**src/rtl/control_sequencer_if.sv**
```systemverilog
// control_sequencer_if -- bundle between the control sequencer and the datapath.
//
// Signals:
//   run, mem_rdy, ir        : datapath -> sequencer (run request, memory ready, IR contents)
//   PCout .. HIin           : sequencer -> datapath one-bit strobes
//   alu_op                  : ALU select (0 none, 1 ADD, 2 SUB, 3 AND, 4 OR, 5 MUL, 6 DIV)
//   rout_sel, rin_sel       : one-hot register-file out/in enables (bit n = Rn)
//   busy, illegal           : sequencer status
//   instr_count             : completed-instruction counter
// Modports: master = sequencer side, slave = datapath side.
interface control_sequencer_if;
  logic        run;
  logic        mem_rdy;
  logic [31:0] ir;
  logic        PCout, Zlowout, Zhighout, MDRout;
  logic        MARin, MDRin, IRin, PCin, Yin, Zin;
  logic        IncPC, Read, LOin, HIin;
  logic [3:0]  alu_op;
  logic [15:0] rout_sel;
  logic [15:0] rin_sel;
  logic        busy;
  logic        illegal;
  logic [15:0] instr_count;

  modport master (
    input  run, mem_rdy, ir,
    output PCout, Zlowout, Zhighout, MDRout, MARin, MDRin, IRin, PCin, Yin, Zin,
           IncPC, Read, LOin, HIin, alu_op, rout_sel, rin_sel, busy, illegal,
           instr_count
  );

  modport slave (
    output run, mem_rdy, ir,
    input  PCout, Zlowout, Zhighout, MDRout, MARin, MDRin, IRin, PCin, Yin, Zin,
           IncPC, Read, LOin, HIin, alu_op, rout_sel, rin_sel, busy, illegal,
           instr_count
  );
endinterface

```
**src/rtl/control_sequencer.sv**
```systemverilog
// control_sequencer -- hardwired fetch/decode/execute control unit for a
// simple bus-based datapath. Fetch is T0..T2, register-register ALU
// instructions execute in T3..T5 (T6 for MUL/DIV).
//
// Ports:
//   clk : system clock, rising-edge active
//   clr : asynchronous active-low reset
//   bus : control_sequencer_if.master (run/mem_rdy/ir in; strobes, alu_op,
//         rout_sel/rin_sel, busy, illegal, instr_count out)
//
// Configuration macro: CTRL_SEQ_MULDIV_EN -- when defined, MUL (01111) and
// DIV (10000) are legal and use T6 to move the high product/remainder word.
module control_sequencer (
  input logic           clk,
  input logic           clr,
  control_sequencer_if.master bus
);

  typedef enum logic [2:0] {IDLE, T0, T1, T2, T3, T4, T5, T6} state_t;

  state_t      state, state_nxt;
  logic        t1_wait, t1_wait_nxt;   // already spent one cycle in T1 waiting
  logic [15:0] count, count_nxt;

  logic [4:0]  opcode;
  logic [3:0]  ra, rb, rc;
  logic        unused_ir_bits;

  assign opcode = bus.ir[31:27];
  assign ra     = bus.ir[26:23];
  assign rb     = bus.ir[22:19];
  assign rc     = bus.ir[18:15];
  assign unused_ir_bits = ^bus.ir[14:0];

  // Opcode -> ALU select; zero means the opcode is not supported.
  function automatic logic [3:0] alu_sel(input logic [4:0] op);
    case (op)
      5'b00011: return 4'd1;
      5'b00100: return 4'd2;
      5'b00101: return 4'd3;
      5'b00110: return 4'd4;
`ifdef CTRL_SEQ_MULDIV_EN
      5'b01111: return 4'd5;
      5'b10000: return 4'd6;
`endif
      default:  return 4'd0;
    endcase
  endfunction

  always_ff @(posedge clk or negedge clr) begin
    if (!clr) begin
      state   <= IDLE;
      t1_wait <= 1'b0;
      count   <= 16'd0;
    end else begin
      state   <= state_nxt;
      t1_wait <= t1_wait_nxt;
      count   <= count_nxt;
    end
  end

  assign bus.busy        = (state != IDLE);
  assign bus.instr_count = count;

  always_comb begin
    state_nxt    = state;
    t1_wait_nxt  = t1_wait;
    count_nxt    = count;
    bus.PCout    = 1'b0;
    bus.Zlowout  = 1'b0;
    bus.Zhighout = 1'b0;
    bus.MDRout   = 1'b0;
    bus.MARin    = 1'b0;
    bus.MDRin    = 1'b0;
    bus.IRin     = 1'b0;
    bus.PCin     = 1'b0;
    bus.Yin      = 1'b0;
    bus.Zin      = 1'b0;
    bus.IncPC    = 1'b0;
    bus.Read     = 1'b0;
    bus.LOin     = 1'b0;
    bus.HIin     = 1'b0;
    bus.alu_op   = 4'd0;
    bus.rout_sel = 16'd0;
    bus.rin_sel  = 16'd0;
    bus.illegal  = 1'b0;

    case (state)
      IDLE: begin
        if (bus.run) state_nxt = T0;
      end
      T0: begin
        bus.PCout   = 1'b1;
        bus.MARin   = 1'b1;
        bus.IncPC   = 1'b1;
        bus.Zin     = 1'b1;
        t1_wait_nxt = 1'b0;
        state_nxt   = T1;
      end
      T1: begin
        // Incremented PC is loaded once; later wait cycles only hold the read.
        bus.Zlowout = 1'b1;
        bus.Read    = 1'b1;
        bus.MDRin   = 1'b1;
        bus.PCin    = ~t1_wait;
        if (bus.mem_rdy) state_nxt = T2;
        else             t1_wait_nxt = 1'b1;
      end
      T2: begin
        bus.MDRout = 1'b1;
        bus.IRin   = 1'b1;
        state_nxt  = T3;
      end
      T3: begin
        if (alu_sel(opcode) != 4'd0) begin
          bus.rout_sel = 16'd1 << rb;
          bus.Yin      = 1'b1;
          state_nxt    = T4;
        end else begin
          bus.illegal = 1'b1;
          state_nxt   = bus.run ? T0 : IDLE;
        end
      end
      T4: begin
        bus.rout_sel = 16'd1 << rc;
        bus.Zin      = 1'b1;
        bus.alu_op   = alu_sel(opcode);
        state_nxt    = T5;
      end
      T5: begin
        bus.Zlowout = 1'b1;
`ifdef CTRL_SEQ_MULDIV_EN
        if (opcode == 5'b01111 || opcode == 5'b10000) begin
          bus.LOin  = 1'b1;
          state_nxt = T6;
        end else begin
          bus.rin_sel = 16'd1 << ra;
          count_nxt   = count + 16'd1;
          state_nxt   = bus.run ? T0 : IDLE;
        end
`else
        bus.rin_sel = 16'd1 << ra;
        count_nxt   = count + 16'd1;
        state_nxt   = bus.run ? T0 : IDLE;
`endif
      end
      T6: begin
`ifdef CTRL_SEQ_MULDIV_EN
        bus.Zhighout = 1'b1;
        bus.HIin     = 1'b1;
        count_nxt    = count + 16'd1;
        state_nxt    = bus.run ? T0 : IDLE;
`else
        state_nxt    = IDLE;
`endif
      end
      default: state_nxt = IDLE;
    endcase
  end

endmodule

```
**src/flat_wrapper.sv**
```systemverilog
// flat-port wrapper written by rule: the top's interface ports become plain ports
module control_sequencer_flat 
  (clk, clr, bus_run, bus_mem_rdy, bus_ir, bus_PCout, bus_Zlowout, bus_Zhighout, bus_MDRout, bus_MARin, bus_MDRin, bus_IRin, bus_PCin, bus_Yin, bus_Zin, bus_IncPC, bus_Read, bus_LOin, bus_HIin, bus_alu_op, bus_rout_sel, bus_rin_sel, bus_busy, bus_illegal, bus_instr_count);
  control_sequencer_if bus_i ();
  input logic clk;
  input logic clr;
  input wire logic [$bits(bus_i.run)-1:0] bus_run;
  input wire logic [$bits(bus_i.mem_rdy)-1:0] bus_mem_rdy;
  input wire logic [$bits(bus_i.ir)-1:0] bus_ir;
  output wire logic [$bits(bus_i.PCout)-1:0] bus_PCout;
  output wire logic [$bits(bus_i.Zlowout)-1:0] bus_Zlowout;
  output wire logic [$bits(bus_i.Zhighout)-1:0] bus_Zhighout;
  output wire logic [$bits(bus_i.MDRout)-1:0] bus_MDRout;
  output wire logic [$bits(bus_i.MARin)-1:0] bus_MARin;
  output wire logic [$bits(bus_i.MDRin)-1:0] bus_MDRin;
  output wire logic [$bits(bus_i.IRin)-1:0] bus_IRin;
  output wire logic [$bits(bus_i.PCin)-1:0] bus_PCin;
  output wire logic [$bits(bus_i.Yin)-1:0] bus_Yin;
  output wire logic [$bits(bus_i.Zin)-1:0] bus_Zin;
  output wire logic [$bits(bus_i.IncPC)-1:0] bus_IncPC;
  output wire logic [$bits(bus_i.Read)-1:0] bus_Read;
  output wire logic [$bits(bus_i.LOin)-1:0] bus_LOin;
  output wire logic [$bits(bus_i.HIin)-1:0] bus_HIin;
  output wire logic [$bits(bus_i.alu_op)-1:0] bus_alu_op;
  output wire logic [$bits(bus_i.rout_sel)-1:0] bus_rout_sel;
  output wire logic [$bits(bus_i.rin_sel)-1:0] bus_rin_sel;
  output wire logic [$bits(bus_i.busy)-1:0] bus_busy;
  output wire logic [$bits(bus_i.illegal)-1:0] bus_illegal;
  output wire logic [$bits(bus_i.instr_count)-1:0] bus_instr_count;
  assign bus_i.run = bus_run;
  assign bus_i.mem_rdy = bus_mem_rdy;
  assign bus_i.ir = bus_ir;
  assign bus_PCout = bus_i.PCout;
  assign bus_Zlowout = bus_i.Zlowout;
  assign bus_Zhighout = bus_i.Zhighout;
  assign bus_MDRout = bus_i.MDRout;
  assign bus_MARin = bus_i.MARin;
  assign bus_MDRin = bus_i.MDRin;
  assign bus_IRin = bus_i.IRin;
  assign bus_PCin = bus_i.PCin;
  assign bus_Yin = bus_i.Yin;
  assign bus_Zin = bus_i.Zin;
  assign bus_IncPC = bus_i.IncPC;
  assign bus_Read = bus_i.Read;
  assign bus_LOin = bus_i.LOin;
  assign bus_HIin = bus_i.HIin;
  assign bus_alu_op = bus_i.alu_op;
  assign bus_rout_sel = bus_i.rout_sel;
  assign bus_rin_sel = bus_i.rin_sel;
  assign bus_busy = bus_i.busy;
  assign bus_illegal = bus_i.illegal;
  assign bus_instr_count = bus_i.instr_count;
  control_sequencer u_core (.clk(clk), .clr(clr), .bus(bus_i));
endmodule
```
**config.mk**
```make
export PLATFORM = ihp-sg13g2
export DESIGN_NAME = control_sequencer_flat
export DESIGN_NICKNAME = d
export VERILOG_FILES = /design/src/rtl/control_sequencer_if.sv /design/src/rtl/control_sequencer.sv /design/src/flat_wrapper.sv
export SDC_FILE = /design/constraint.sdc
export NUM_CORES = 1
export LEC_CHECK = 0
export ABC_CLOCK_PERIOD_IN_PS = 2320
export BUFFER_PORTS_ARGS = -buffer_cell sg13g2_buf_4
export CAP_MARGIN = 20
export CORE_AREA = 35 35 108 111
export CTS_BUF_LIST = sg13g2_buf_8
export DETAILED_ROUTE_END_ITERATION = 10
export DIE_AREA = 0 0 143 146
export PLACE_DENSITY = 0.88
export SYNTH_ARGS = -nofsm -noshare
export SYNTH_HDL_FRONTEND = slang
export SYNTH_SLANG_ARGS = --single-unit
```
**constraint.sdc**
```tcl
create_clock -name clk -period 2.32 [get_ports clk]
set_input_delay 0.116 -clock clk [delete_from_list [all_inputs] [get_ports clk]]
set_output_delay 0.116 -clock clk [all_outputs]
set_load 0.03 [all_outputs]
```
==> summary.txt <==
Min path
  • WHS Path Cells: 2
  • Hold/Removal Path Class: in2reg
  • Hold Path Origin: bus_mem_rdy
  • Hold Crit Endpoint: u_core.t1_wait

Yosys
  • Top cell type by total area after synthesis: dfrbpq_1
  • Yosys top cell area share: 38.8%
  • Synthesized flop and latch total: 20
  • Synthesized area: 2520 µm²
  • Post-Syn Area per Cell: 13.6 µm²
  • Distinct cells, synth: 26
  • Post-Synthesis Cells: 186
  • Yosys warnings: 1
  • Main synth FF type: dfrbpq_1
  • Register area share after synthesis: 38.8%
  • Top cells by area, synth: dfrbpq_1, xnor2_1, nand2_1

Floorplanning
  • Num rows: 19
  • CORE AREA: 5240 µm²
  • Die X: 143 µm
  • Die area: 20,900 µm²
  • Top-Level Pins: 104
  • Die height: 146 µm
  • Initial Util: 48.2%
  • # Taps: 0

Timing
  • Final hold violations: 0
  • Max-fanout violation count: 0
  • Final Max Slew Viols: 0
  • Sum Neg Setup Slack: 0 ns
  • Final worst-path cycle share: 68.0%
  • Worst Tran Pin Value: 0.311 ns
  • Worst clock skew: 0.00266 ns
  • RSZ-0062 raised after global routing: no
  • Final setup violating endpoints: 0
  • Max-Slew Margin vs Limit: 87.6%
  • WHS: 0.142 ns
  • Fmax: 634 MHz
  • Minimum clock period: 1.58 ns

Finish
  • Ant. Diodes: 0
  • Area grow syn2layout: 52.0%
  • Fillcell total: 260
  • Nets: 311
  • Fraction of layout cells with a size suffix above 1: 33.0%
  • Most common cell after layout, fill and taps aside: buf_4
  • Commonest non-fill, non-tap cells in the layout: buf_4, nand2_1, nor2_1

Pwr
  • Comb power frac: 36.6%
  • Clock Power Share: 18.6%
  • Pwr/cell area: 336 nW/µm²
  • Switching share of total power: 30.4%
  • Power Internal: 0.897 mW
  • Share of power burned in registers: 44.8%
  • Max IR drop VDD: 3850 µV
  • P_sw: 0.392 mW
  • Power consumption: 1.29 mW
  • P_leak: 119 nW

Outcome
  • Status: finished, final reports clean

Drt
  • Post-DRT Antenna Nets: 0
  • Drt first pass iters: 4
  • Routed length on Metal3: 3.27 mm
  • Wire length on Metal2: 4.56 mm
  • Residual DRC count: 0
  • Final wirelength: 7.89 mm
  • Vias: 1,473
  • Drt initial violations: 87
  • Vias/cell: 5.40
  • Routed WL per cell: 28.9 µm
  • Metal4 routed WL: 57 µm

Clock tree
  • Clock sink count: 20
  • Post_cts resized: 0
  • TritonCTS clock tree: done
  • Worst-path clk slew: 0.03 ns
  • H-tree Lvls: 2
  • TritonCTS buffer count: 5
  • Worst skew pair latency: 0.14 ns
  • Largest buffer count on any clock path: 2
  • Post-CTS setup buffer count: 0
  • Hold_buf cts: 0
  • Root Buffer: buf_8

Critical path
  • CP Max Fanout: 8
  • Required time of the critical path: 2.20 ns
  • Arrival @ worst endpoint: 1.46 ns
  • Reg2reg path depth: 5
  • Worst r2r dst: u_core.bus.instr_count[11]
  • CP Launch Type: register
  • RR Startpoint: u_core.state[1]
  • CP Class: reg2out
  • Crit end category: output pin
  • Worst reg2reg setup slack: 1.02 ns

Placed design
  • DP HPWL: 7.13 mm
  • Final GP Congestion: 0.543
  • Port-buffer cells: 84

GRT
  • Vias in the first global route: 1,497
  • GRT Total Usage: 4.99%
  • Grt ovf: 0
  • First-pass GRT wire length: 11.1 mm
  • Maximum number of pins on one net before global-route repair: 9
  • Initial antenna violation count: 0

Run
  • Max_cap viols: 0
## cell families (layout without fill, tap and decap cells)
logic type	Yosys count	count (layout)	synth area share [%]
AND/OR/NAND/NOR	105	105	36.7
AO/OA/AOI/OAI	23	23	8.63
flip-flops	20	20	38.8
buffers and inverters	19	103	5.18
XOR/XNOR	18	18	10.4
other	1	4	0.288
## cells in the mapped netlist (all sizes together) (4+ instances only)
master,count
nand2b,6
o21ai,18
xnor2,14
buf,10
inv,9
dfrbpq,20
and2,4
nor2b,9
nand2,26
nor3,10
xor2,4
nor2,22
and3,5
nand4,8
nand3,9
## critical path, stage by stage (launching register included)
cell and delay [ns]:
dfrbpq_1 0.21, buf_1 0.18, nand2b_1 0.11, nor2_1 0.19, nand4_1 0.30, o21ai_1 0.18
buf_4 0.15
## routing by layer
layer   global-route usage [%]  share of wire, %
Metal5                       0                 0
Metal4                       0              0.72
Metal3                    8.01                41
Metal2                    12.3                58
## cell type report
class,instances,area (µm²),share of cell area (%)
clock buffer,5,118,3.07
inverter,9,49.0,1.28
multi-input combinational,146,1410,36.6
sequential,20,980,25.5
tie,4,29.0,0.757
timing repair buffer,89,1260,32.7
## through the flow
stage	instance area, µm²	std cells	utilization, %	worst slack [ns]
2_1_floorplan	2550	189	-	1.13
3_3_place_gp	3720	268	71.0	0.937
3_5_place_dp	3720	268	71.0	0.923
4_1_cts	3840	273	73.2	0.763
5_1_grt	3840	273	73.2	0.601
6_report	3840	273	73.2	0.743
## registers in the layout, summed over array words and instances, names as in the netlist
register,count
u_core.state,3
u_core.t1_wait,1
u_core.bus.instr_count,16
## how the worst max path moves through the flow
stage                         start          endpoint  slack [ns]  cells past startpoint
floorplan           u_core.state[2]  bus_rout_sel[14]        1.13                      5
global placement    u_core.state[2]  bus_rout_sel[15]        0.94                      6
detailed placement  u_core.state[2]  bus_rout_sel[11]        0.92                      6
CTS                 u_core.state[2]  bus_rout_sel[15]        0.76                      6
global route        u_core.state[2]  bus_rout_sel[14]        0.60                      6
finish              u_core.state[2]  bus_rout_sel[15]        0.74                      6
## power by group through the flow
stage / clock (mW) / sequential (mW) / combinational, mW
3_3_place_gp: 0 / 0.581 / 0.474
2_1_floorplan: 0 / 0.599 / 0.250
5_1_grt: 0.256 / 0.582 / 0.513
4_1_cts: 0.244 / 0.577 / 0.484
6_report: 0.240 / 0.577 / 0.472
3_5_place_dp: 0 / 0.582 / 0.483
No activity file was read; power rests on OpenSTA's default activity.
